<file path="config.mk">
export PLATFORM = asap7
export DESIGN_NAME = main_control_fsm_flat
export DESIGN_NICKNAME = d
export VERILOG_FILES = /design/src/rtl/main_control_fsm_pkg.sv /design/src/rtl/main_control_fsm_if.sv /design/src/rtl/main_control_fsm_decode.sv /design/src/rtl/main_control_fsm.sv /design/src/flat_wrapper.sv
export SDC_FILE = /design/constraint.sdc
export NUM_CORES = 1
export LEC_CHECK = 0
export BUFFER_PORTS_ARGS = -buffer_cell BUFx2_ASAP7_75t_R
export CAP_MARGIN = 20
export CORE_MARGIN = 1.2
export CORE_UTILIZATION = 50
export CORNER = WC
export CTS_BUF_LIST = BUFx4_ASAP7_75t_R
export CTS_CLUSTER_DIAMETER = 50
export DETAILED_ROUTE_END_ITERATION = 6
export PLACE_DENSITY = 0.79
export SYNTH_ARGS = -nofsm -noshare
export SYNTH_HDL_FRONTEND = slang
export SYNTH_SLANG_ARGS = --single-unit
</file>
<file path="constraint.sdc">
# times in ps, capacitances in fF
create_clock -name clk -period 660 [get_ports clk]
set_input_delay 132 -clock clk [delete_from_list [all_inputs] [get_ports clk]]
set_output_delay 132 -clock clk [all_outputs]
set_load 1 [all_outputs]
</file>
<file path="src/rtl/main_control_fsm_pkg.sv">
// Shared encodings for the multicycle RISC control path: FSM states, opcodes,
// ALU/mux select values and the bundled control-output record.
package risc_ctrl_pkg;

  typedef enum logic [3:0] {
    ST_INIT     = 4'd0,
    ST_FETCH    = 4'd1,
    ST_DECODE   = 4'd2,
    ST_EXEC_R   = 4'd3,
    ST_R_WB     = 4'd4,
    ST_EXEC_I   = 4'd5,
    ST_I_WB     = 4'd6,
    ST_MEM_ADDR = 4'd7,
    ST_MEM_RD   = 4'd8,
    ST_MEM_WB   = 4'd9,
    ST_MEM_WR   = 4'd10,
    ST_BRANCH   = 4'd11,
    ST_JUMP     = 4'd12,
    ST_ILLEGAL  = 4'd13
  } state_t;

  localparam logic [5:0] OP_R    = 6'b000000;
  localparam logic [5:0] OP_LW   = 6'b100011;
  localparam logic [5:0] OP_SW   = 6'b101011;
  localparam logic [5:0] OP_BEQ  = 6'b000100;
  localparam logic [5:0] OP_J    = 6'b000010;
  localparam logic [5:0] OP_ADDI = 6'b001000;
  localparam logic [5:0] OP_ORI  = 6'b001101;

  // alu_op values are also decoded by alu_control; keep the two in step.
  localparam logic [1:0] ALU_OP_ADD   = 2'b00;
  localparam logic [1:0] ALU_OP_SUB   = 2'b01;
  localparam logic [1:0] ALU_OP_FUNCT = 2'b10;
  localparam logic [1:0] ALU_OP_IMM   = 2'b11;

  localparam logic [1:0] SRC_B_REG     = 2'b00;
  localparam logic [1:0] SRC_B_FOUR    = 2'b01;
  localparam logic [1:0] SRC_B_IMM     = 2'b10;
  localparam logic [1:0] SRC_B_IMM_SH2 = 2'b11;

  localparam logic [1:0] PC_SRC_ALU    = 2'b00;
  localparam logic [1:0] PC_SRC_ALUOUT = 2'b01;
  localparam logic [1:0] PC_SRC_JUMP   = 2'b10;

  typedef struct packed {
    logic [1:0] alu_op;
    logic       alu_sel;
    logic       pc_write;
    logic       pc_write_cond;
    logic       i_or_d;
    logic       mem_read;
    logic       mem_write;
    logic       ir_write;
    logic       mem_to_reg;
    logic       reg_dst;
    logic       reg_write;
    logic       alu_src_a;
    logic [1:0] alu_src_b;
    logic [1:0] pc_source;
    logic       instr_done;
    logic       illegal_op;
  } ctrl_t;

  // DECODE dispatch: unknown opcodes fall into ILLEGAL.
  function automatic state_t decode_target(input logic [5:0] op);
    state_t nxt;
    case (op)
      OP_R:           nxt = ST_EXEC_R;
      OP_LW, OP_SW:   nxt = ST_MEM_ADDR;
      OP_BEQ:         nxt = ST_BRANCH;
      OP_J:           nxt = ST_JUMP;
      OP_ADDI, OP_ORI: nxt = ST_EXEC_I;
      default:        nxt = ST_ILLEGAL;
    endcase
    return nxt;
  endfunction

endpackage

</file>
<file path="src/rtl/main_control_fsm_if.sv">
// Control bundle between the main control FSM (master) and the datapath (slave).
// Handshake: mem_ready is a single-cycle completion flag; an access in FETCH, MEM_RD or MEM_WR finishes in the cycle mem_ready is 1, otherwise it holds.
interface main_control_fsm_if;
  logic [5:0] op;
  logic       mem_ready;
  logic [1:0] alu_op;
  logic       alu_sel;
  logic       pc_write;
  logic       pc_write_cond;
  logic       i_or_d;
  logic       mem_read;
  logic       mem_write;
  logic       ir_write;
  logic       mem_to_reg;
  logic       reg_dst;
  logic       reg_write;
  logic       alu_src_a;
  logic [1:0] alu_src_b;
  logic [1:0] pc_source;
  logic       instr_done;
  logic       illegal_op;

  modport master (
    input  op, mem_ready,
    output alu_op, alu_sel, pc_write, pc_write_cond, i_or_d, mem_read, mem_write,
           ir_write, mem_to_reg, reg_dst, reg_write, alu_src_a, alu_src_b,
           pc_source, instr_done, illegal_op
  );

  modport slave (
    output op, mem_ready,
    input  alu_op, alu_sel, pc_write, pc_write_cond, i_or_d, mem_read, mem_write,
           ir_write, mem_to_reg, reg_dst, reg_write, alu_src_a, alu_src_b,
           pc_source, instr_done, illegal_op
  );
endinterface

</file>
<file path="src/rtl/main_control_fsm_decode.sv">
// Combinational output decode: current state plus latched opcode and mem_ready
// produce every datapath strobe and select.
module main_ctrl_decode
  import risc_ctrl_pkg::*;
(
  input  state_t     state,
  input  logic [5:0] op_q,
  input  logic       mem_ready,
  output ctrl_t      ctrl
);

  always_comb begin
    ctrl = '0;
    case (state)
      ST_FETCH: begin
        ctrl.mem_read  = 1'b1;
        ctrl.alu_src_b = SRC_B_FOUR;
        ctrl.alu_op    = ALU_OP_ADD;
        ctrl.pc_source = PC_SRC_ALU;
        // IR load and PC+4 only commit in the cycle the fetch completes.
        ctrl.ir_write  = mem_ready;
        ctrl.pc_write  = mem_ready;
      end
      ST_DECODE: begin
        ctrl.alu_src_b = SRC_B_IMM_SH2;
        ctrl.alu_op    = ALU_OP_ADD;
      end
      ST_EXEC_R: begin
        ctrl.alu_src_a = 1'b1;
        ctrl.alu_src_b = SRC_B_REG;
        ctrl.alu_op    = ALU_OP_FUNCT;
      end
      ST_R_WB: begin
        ctrl.reg_dst    = 1'b1;
        ctrl.reg_write  = 1'b1;
        ctrl.instr_done = 1'b1;
      end
      ST_EXEC_I: begin
        ctrl.alu_src_a = 1'b1;
        ctrl.alu_src_b = SRC_B_IMM;
        ctrl.alu_op    = ALU_OP_IMM;
        ctrl.alu_sel   = (op_q == OP_ORI);
      end
      ST_I_WB: begin
        ctrl.reg_write  = 1'b1;
        ctrl.instr_done = 1'b1;
      end
      ST_MEM_ADDR: begin
        ctrl.alu_src_a = 1'b1;
        ctrl.alu_src_b = SRC_B_IMM;
        ctrl.alu_op    = ALU_OP_ADD;
      end
      ST_MEM_RD: begin
        ctrl.mem_read = 1'b1;
        ctrl.i_or_d   = 1'b1;
      end
      ST_MEM_WB: begin
        ctrl.reg_write  = 1'b1;
        ctrl.mem_to_reg = 1'b1;
        ctrl.instr_done = 1'b1;
      end
      ST_MEM_WR: begin
        ctrl.mem_write  = 1'b1;
        ctrl.i_or_d     = 1'b1;
        ctrl.instr_done = mem_ready;
      end
      ST_BRANCH: begin
        ctrl.alu_src_a     = 1'b1;
        ctrl.alu_src_b     = SRC_B_REG;
        ctrl.alu_op        = ALU_OP_SUB;
        ctrl.pc_write_cond = 1'b1;
        ctrl.pc_source     = PC_SRC_ALUOUT;
        ctrl.instr_done    = 1'b1;
      end
      ST_JUMP: begin
        ctrl.pc_write   = 1'b1;
        ctrl.pc_source  = PC_SRC_JUMP;
        ctrl.instr_done = 1'b1;
      end
      ST_ILLEGAL: begin
        ctrl.illegal_op = 1'b1;
        ctrl.instr_done = 1'b1;
      end
      default: ctrl = '0;
    endcase
  end

endmodule

</file>
<file path="src/rtl/main_control_fsm.sv">
// Multicycle main control unit: state register, opcode latch and next-state
// logic; outputs come from main_ctrl_decode. The state is exposed on dbg_state.
module main_control_fsm
  import risc_ctrl_pkg::*;
(
  input  logic                  clk,
  input  logic                  rst,
  main_control_fsm_if.master    bus,
  output state_t                dbg_state
);

  state_t     state_q, state_d;
  logic [5:0] op_q, op_d;
  ctrl_t      ctrl;

  always_comb begin
    state_d = state_q;
    op_d    = (state_q == ST_DECODE) ? bus.op : op_q;
    case (state_q)
      ST_INIT:     state_d = ST_FETCH;
      ST_FETCH:    state_d = bus.mem_ready ? ST_DECODE : ST_FETCH;
      ST_DECODE:   state_d = decode_target(bus.op);
      ST_EXEC_R:   state_d = ST_R_WB;
      ST_R_WB:     state_d = ST_FETCH;
      ST_EXEC_I:   state_d = ST_I_WB;
      ST_I_WB:     state_d = ST_FETCH;
      // Only lw/sw reach MEM_ADDR, so anything other than lw is a store.
      ST_MEM_ADDR: state_d = (op_q == OP_LW) ? ST_MEM_RD : ST_MEM_WR;
      ST_MEM_RD:   state_d = bus.mem_ready ? ST_MEM_WB : ST_MEM_RD;
      ST_MEM_WB:   state_d = ST_FETCH;
      ST_MEM_WR:   state_d = bus.mem_ready ? ST_FETCH : ST_MEM_WR;
      ST_BRANCH:   state_d = ST_FETCH;
      ST_JUMP:     state_d = ST_FETCH;
      ST_ILLEGAL:  state_d = ST_FETCH;
      default:     state_d = ST_INIT;
    endcase
  end

  always_ff @(posedge clk) begin
    if (rst) begin
      state_q <= ST_INIT;
      op_q    <= '0;
    end else begin
      state_q <= state_d;
      op_q    <= op_d;
    end
  end

  main_ctrl_decode u_decode (
    .state     (state_q),
    .op_q      (op_q),
    .mem_ready (bus.mem_ready),
    .ctrl      (ctrl)
  );

  assign bus.alu_op        = ctrl.alu_op;
  assign bus.alu_sel       = ctrl.alu_sel;
  assign bus.pc_write      = ctrl.pc_write;
  assign bus.pc_write_cond = ctrl.pc_write_cond;
  assign bus.i_or_d        = ctrl.i_or_d;
  assign bus.mem_read      = ctrl.mem_read;
  assign bus.mem_write     = ctrl.mem_write;
  assign bus.ir_write      = ctrl.ir_write;
  assign bus.mem_to_reg    = ctrl.mem_to_reg;
  assign bus.reg_dst       = ctrl.reg_dst;
  assign bus.reg_write     = ctrl.reg_write;
  assign bus.alu_src_a     = ctrl.alu_src_a;
  assign bus.alu_src_b     = ctrl.alu_src_b;
  assign bus.pc_source     = ctrl.pc_source;
  assign bus.instr_done    = ctrl.instr_done;
  assign bus.illegal_op    = ctrl.illegal_op;
  assign dbg_state         = state_q;

endmodule

</file>
<file path="src/flat_wrapper.sv">
// flat-port wrapper written by rule: the top's interface ports become plain ports
module main_control_fsm_flat import risc_ctrl_pkg::*;
  (clk, rst, dbg_state, bus_op, bus_mem_ready, bus_alu_op, bus_alu_sel, bus_pc_write, bus_pc_write_cond, bus_i_or_d, bus_mem_read, bus_mem_write, bus_ir_write, bus_mem_to_reg, bus_reg_dst, bus_reg_write, bus_alu_src_a, bus_alu_src_b, bus_pc_source, bus_instr_done, bus_illegal_op);
  main_control_fsm_if bus_i ();
  input  logic clk;
  input  logic rst;
  output state_t dbg_state;
  input wire logic [$bits(bus_i.op)-1:0] bus_op;
  input wire logic [$bits(bus_i.mem_ready)-1:0] bus_mem_ready;
  output wire logic [$bits(bus_i.alu_op)-1:0] bus_alu_op;
  output wire logic [$bits(bus_i.alu_sel)-1:0] bus_alu_sel;
  output wire logic [$bits(bus_i.pc_write)-1:0] bus_pc_write;
  output wire logic [$bits(bus_i.pc_write_cond)-1:0] bus_pc_write_cond;
  output wire logic [$bits(bus_i.i_or_d)-1:0] bus_i_or_d;
  output wire logic [$bits(bus_i.mem_read)-1:0] bus_mem_read;
  output wire logic [$bits(bus_i.mem_write)-1:0] bus_mem_write;
  output wire logic [$bits(bus_i.ir_write)-1:0] bus_ir_write;
  output wire logic [$bits(bus_i.mem_to_reg)-1:0] bus_mem_to_reg;
  output wire logic [$bits(bus_i.reg_dst)-1:0] bus_reg_dst;
  output wire logic [$bits(bus_i.reg_write)-1:0] bus_reg_write;
  output wire logic [$bits(bus_i.alu_src_a)-1:0] bus_alu_src_a;
  output wire logic [$bits(bus_i.alu_src_b)-1:0] bus_alu_src_b;
  output wire logic [$bits(bus_i.pc_source)-1:0] bus_pc_source;
  output wire logic [$bits(bus_i.instr_done)-1:0] bus_instr_done;
  output wire logic [$bits(bus_i.illegal_op)-1:0] bus_illegal_op;
  assign bus_i.op = bus_op;
  assign bus_i.mem_ready = bus_mem_ready;
  assign bus_alu_op = bus_i.alu_op;
  assign bus_alu_sel = bus_i.alu_sel;
  assign bus_pc_write = bus_i.pc_write;
  assign bus_pc_write_cond = bus_i.pc_write_cond;
  assign bus_i_or_d = bus_i.i_or_d;
  assign bus_mem_read = bus_i.mem_read;
  assign bus_mem_write = bus_i.mem_write;
  assign bus_ir_write = bus_i.ir_write;
  assign bus_mem_to_reg = bus_i.mem_to_reg;
  assign bus_reg_dst = bus_i.reg_dst;
  assign bus_reg_write = bus_i.reg_write;
  assign bus_alu_src_a = bus_i.alu_src_a;
  assign bus_alu_src_b = bus_i.alu_src_b;
  assign bus_pc_source = bus_i.pc_source;
  assign bus_instr_done = bus_i.instr_done;
  assign bus_illegal_op = bus_i.illegal_op;
  main_control_fsm u_core (.clk(clk), .rst(rst), .bus(bus_i), .dbg_state(dbg_state));
endmodule
</file>
==> impl_metrics.yaml, run 1 <==
outcome:
  status: "completed"
worst_setup_path:
  regToRegSetupSlack_ps: 253
  endpoint_kind: "output port"
  critPathRequiredTime_ps: 528
  crit_family: "flip-flops"
  path_common_cell: "AND2x2"
  slowest_stage: "DFFHQNx1"
  arrival_ps: 422
  cp_num_buf_inv: 2
  reg2reg_to: "u_core.op_q[1]"
  crit_path_max_incr_delay_ps: 147
  cp-start-kind: "flop"
  crit_chain: "INVx2 > AND2x2 > AND2x2 > OR2x2 > BUFx2"
  r2r_start: "u_core.dbg_state[2]"
  r2r_cells: 4
  worstSetupPathType: "flop to output port"
  critPathMaxFanout: 14
clock_network:
  cts_resized: 0
  clk_path_buf_depth: 2
  cts.sinks: 10
  htree_num_levels: 1
  cts_made_buffers: 3
  cts_root_buf: "BUFx4"
  path_clk_slew_ps: 23
  clock_latency_ps: 67
  post_cts.repair.setup_buffers: 0
  hold_buffers: 0
  cts_tree: "done"
yosys:
  ys_types: 25
  yosys.area.top_type_share: 0.2328
  synth.ff_latch_count: 10
  syn_nets: 126
  syn_avg_cell_area_sq_um: 0.1070
  syn_inst: 117
  async_flop_share: 0
  netlist_area_sq_um: 12.52
  ys_seq_area_frac: 0.2328
  synth_area_leaders: "DFFHQNx1, OA211x2, AND2x2"
  yosysTopAreaCell: "DFFHQNx1"
  ys.warnings.count: 1
  synth_ff_type: "DFFHQNx1"
cells_and_area:
  final_cells: 171
  drive_above_1_share: 0.5474
  finalNetCount: 147
  area_growth_pct: 18.74
  num_antenna_cells: 0
sta:
  slew_headroom: 0.4712
  fin_crit_ps: 554.4
  finalSetupViolCount: 0
  worst_pin_slew_ps: 169.2
  rsz0062_at_grt: "no"
  period_share: 0.8401
  fin_ws_ps: 105.6
  max_freq_mhz: 1804
  slew_violations: 0
  fin_skew_ps: 2.503
  hold_viol_final: 0
  fin_setup_tns_ps: 0
global_route:
  grt_max_degree: 15
  gr-usage-all-layers: 0.05875
  grt_pass1_vias: 970
  overflow: 0
  grt_pass1_wl_microns: 412
routing:
  vias: 1019
  drt_iter0_drc: 54
  drc: 0
  routed_via_density: 5.959
  detail-route-antenna-nets: 0
  first_pass_iters: 3
  wl_per_cell_microns: 1.444
  routed_wl_microns: 247
power:
  power-per-cell-area_nw_per_um2: 2756
  ir_drop_mv: 0.9066
  p_leak_nw: 216.1
job:
  maxCapViolCount: 0
worst_hold_path:
  hp-class: "input port to flop"
  min_from: "rst"
  whs_path_depth: 3
  min_to: "u_core.dbg_state[2]"
floorplanning:
  rows: 17
  dieWidth_microns: 7.404
  start_util: 0.5553
  dieArea_sq_um: 54.82
  die_h_microns: 7.404
  pin_count: 32
  core_area_sq_um: 22.56
placement:
  numPlacedInstances: 167
  place_ws_ps: 183.9
  port_buffers: 31
  dp_hpwl_microns: 211.1
  gp_routability_congestion: 0.4766
[state kept, by name, summed over array words and instances (netlist names)]
signal	count
u_core.dbg_state	4
u_core.op_q	6
[cells by family (layout without fill, tap and decap cells)]
kind of cell              Yosys count  after routing  synth area share
and+or+nand+nor                    47             47            0.3434
buffers and inverters              31             51            0.1607
AOI/OAI and AO/OA                  28             28            0.2503
DFF                                10             10            0.2328
xor gates and xnor gates            1              1           0.01281
[metal layers]
layer  vias to the layer above  track usage  wire length (microns)
M1                         433            -                      -
M2                         520       0.1256                     96
M3                          59       0.1133                    109
M4                           7      0.02951                     35
M5                           0      0.01882                      6
M6                           0            0                      0
M7                           -            0                      0
[Yosys cell counts, types with 3 or more instances]
master and number:
AND2x2 11, AND3x1 8, AND4x1 3, AO21x1 4, BUFx2 11, DFFHQNx1 10, INVx1 13, INVx2 3
NAND2x1 7, NOR2x1 6, OA211x2 12, OA21x2 7, OR2x2 3, OR3x1 4
[layout by cell type, fill, tap and decap left out, types with 4 or more instances in the layout]
cell,count
AND2x2,11
INVx1,13
AND3x1,8
OA21x2,7
OA211x2,12
AO21x1,4
DFFHQNx1,10
NAND2x1,7
BUFx2,31
INVx2,4
NOR2x1,6
OR3x1,4
[tightest hold or removal path, cell delays in order]
cell and delay, ps:
BUFx2 22, AOI21x1 18, OA21x2 27
[stage by stage]
stage                     area, sq um    util    power, W  hold slack [ps]
after floorplan                 12.52       -  0.00002773            148.6
after global placement          14.51  0.6432  0.00003012            125.2
after detailed placement        14.51  0.6432  0.00003024            125.0
after CTS                       14.87  0.6593  0.00004116            111.0
after global routing            14.87  0.6593  0.00004265            111.8
final                           14.87  0.6593  0.00004099            110.7
[area by class of cell]
cell class / count / area (sq um)
clock inverter: 1 / 0.05832
inverter: 16 / 0.7436
tap: 34 / 0.9914
timing repair buffer: 31 / 2.260
multi-input combinational: 76 / 7.596
fill: 135 / 7.684
clock buffer: 3 / 0.3062
sequential: 10 / 2.916
[worst max-delay path by stage]
| stage | end | from | slack (ps) | cells after the start |
|---|---|---|---|---|
| 6_report | bus_pc_write | u_core.dbg_state[2] | 106 | 5 |
| 5_1_grt | bus_pc_write | u_core.dbg_state[2] | 89 | 5 |
| 4_1_cts | bus_pc_write | u_core.dbg_state[2] | 109 | 5 |
| 3_5_place_dp | bus_pc_write | u_core.dbg_state[2] | 184 | 5 |
| 3_3_place_gp | bus_pc_write | u_core.dbg_state[2] | 191 | 5 |
| 2_1_floorplan | bus_alu_src_a | u_core.dbg_state[2] | 234 | 5 |
[power by group]
group	internal, W	switching (W)
sequential	0.0000155	0.00000179
clock	0.00000666	0.00000461
combinational	0.00000703	0.00000520
No activity file was read; power rests on OpenSTA's default activity.
==> run 2, diff against run 1 <==
==> constraint.sdc (replaced) <==
# times in ps, capacitances in fF
create_clock -name clk -period 570 [get_ports clk]
set_input_delay 114 -clock clk [delete_from_list [all_inputs] [get_ports clk]]
set_output_delay 114 -clock clk [all_outputs]
set_load 1 [all_outputs]
==> run 2 against run 1 <==
Worst hold slack got worse by 19 ps. Critical endpoint unchanged. Critical path depth did not move. Sequential power rose by 14%. Critical path type unchanged. Global-route usage up 0.19 points. Flip-flop and latch count unchanged. Largest cell class unchanged.
==> impl_metrics.yaml, run 2 (same netlist as run 1, synthesis figures left out) <==
clock_network:
  cts.sinks: 10
  clk_path_buf_depth: 2
  clock_latency_ps: 68
  hold_buffers: 0
  cts_root_buf: "BUFx4"
  path_clk_slew_ps: 23
  cts_made_buffers: 3
  htree_num_levels: 1
  cts_resized: 0
  post_cts.repair.setup_buffers: 0
  cts_tree: "done"
power:
  p_leak_nw: 217.6
  comb_power_share: 0.305
  ir_drop_mv: 1.097
  power.internal_w: 0.00003383
  switching_share: 0.2872
  seq_power_share: 0.416
  switchingPower_w: 0.00001372
  power-per-cell-area_nw_per_um2: 3196
  clkPwrFrac: 0.279
worst_setup_path:
  critPathRequiredTime_ps: 456
  cp_num_buf_inv: 2
  slowest_stage: "DFFHQNx1"
  crit_family: "flip-flops"
  critPathMaxFanout: 11
  worstSetupPathType: "flop to output port"
  arrival_ps: 400
  cp-start-kind: "flop"
  crit_path_max_incr_delay_ps: 139
  endpoint_kind: "output port"
  regToRegSetupSlack_ps: 175
  crit_chain: "INVx2 > AND2x2 > AND3x1 > OR2x2 > BUFx2"
sta:
  fin_ws_ps: 56.06
  rsz0062_at_grt: "no"
  hold_viol_final: 0
  slew_headroom: 0.4778
  max_freq_mhz: 1946
  period_share: 0.9016
  fin_crit_ps: 513.9
  fin_skew_ps: 2.418
  finalSetupViolCount: 0
  fin_setup_tns_ps: 0
  worst_pin_slew_ps: 167.1
  slew_violations: 0
placement:
  place_ws_ps: 134.4
  dp_hpwl_microns: 210.9
  place_area_sq_um: 14.58
  port_buffers: 31
  gp_routability_congestion: 0.4731
  numPlacedInstances: 168
global_route:
  grt_pass1_vias: 965
  grt_max_degree: 15
  gr-usage-all-layers: 0.06069
  overflow: 0
  grt_pass1_wl_microns: 419
job:
  maxCapViolCount: 0
cells_and_area:
  ff_latch_area_sq_um: 2.916
  area_growth_pct: 19.33
  fin_area_sq_um: 14.94
  finalNetCount: 148
  num_antenna_cells: 0
  drive_above_1_share: 0.5507
  final_cells: 172
  regMostFlops: "u_core.op_q"
  final_common_cell: "BUFx2"
  layout_common_cells: "BUFx2, INVx1, OA211x2, AND2x2, DFFHQNx1"
  post-route-util: 0.6626
  largest_reg_flops: 6
  nFillCells: 137
  multiInputGateArea_sq_um: 7.596
routing:
  detail-route-antenna-nets: 0
  first_pass_iters: 2
  wl_m2_microns: 96
  vias: 1061
  wl_per_cell_microns: 1.500
  dr_wl_m4_microns: 47
  wl_m3_microns: 106
  routed_wl_microns: 258
  drt_iter0_drc: 44
  routed_via_density: 6.169
  drc: 0
floorplanning:
  start_util: 0.5553
  core_area_sq_um: 22.56
  pin_count: 32
  rows: 17
  dieWidth_microns: 7.404
  dieArea_sq_um: 54.82
  die_h_microns: 7.404
outcome:
  status: "completed"
worst_hold_path:
  hp-class: "input port to flop"
run 2: cell count changes in the layout (fill, tap and decap cells not counted):
cell,change
BUFx2,+1
run 2: path summary, 6_finish.rpt:
kind,startpoint,endpoint,depth (start not counted)
setup reg to reg,u_core.dbg_state[3],u_core.op_q[2],4
hold reg to reg,u_core.op_q[3],u_core.op_q[3],2
hold / removal,rst,u_core.dbg_state[1],3
setup / recovery,u_core.dbg_state[0],bus_pc_write,5
run 2: final cells by class:
class,count,share of cell area
Clock buffer,3,0.02049
Timing Repair Buffer,32,0.1561
Multi-Input combinational cell,76,0.5083
Inverter,16,0.04976
Tap cell,34,0.06634
Clock inverter,1,0.003902
Sequential cell,10,0.1951
run 2: power by group through the flow:
stage                Clock, W  Combinational [W]  Sequential (W)
floorplan                   0          0.0000128       0.0000193
global placement            0          0.0000145       0.0000204
detailed placement          0          0.0000146       0.0000204
CTS                 0.0000136          0.0000146       0.0000198
global route        0.0000144          0.0000154       0.0000199
finish              0.0000133          0.0000146       0.0000198
run 2: worst reg2reg max path, stage delays in order, from the launching register on:
cell and delay, ps:
DFFHQNx1 145, NAND2x1 51, OR3x1 102, NAND2x1 34, OA211x2 44
run 2: per-layer routing:
layer	part of all wire	track usage
M4	0.18	0.03110
M2	0.37	0.1383
M5	0.027	0.02455
M3	0.41	0.1054
M6	0	0
M7	0	0
run 2: metrics by stage:
stage / power (W) / hold WS, ps
after floorplan: 0.00003208 / 134.3
after global placement: 0.00003488 / 125.9
after detailed placement: 0.00003497 / 124.7
after CTS: 0.00004807 / 91.08
after global routing: 0.00004972 / 93.56
final: 0.00004776 / 91.65
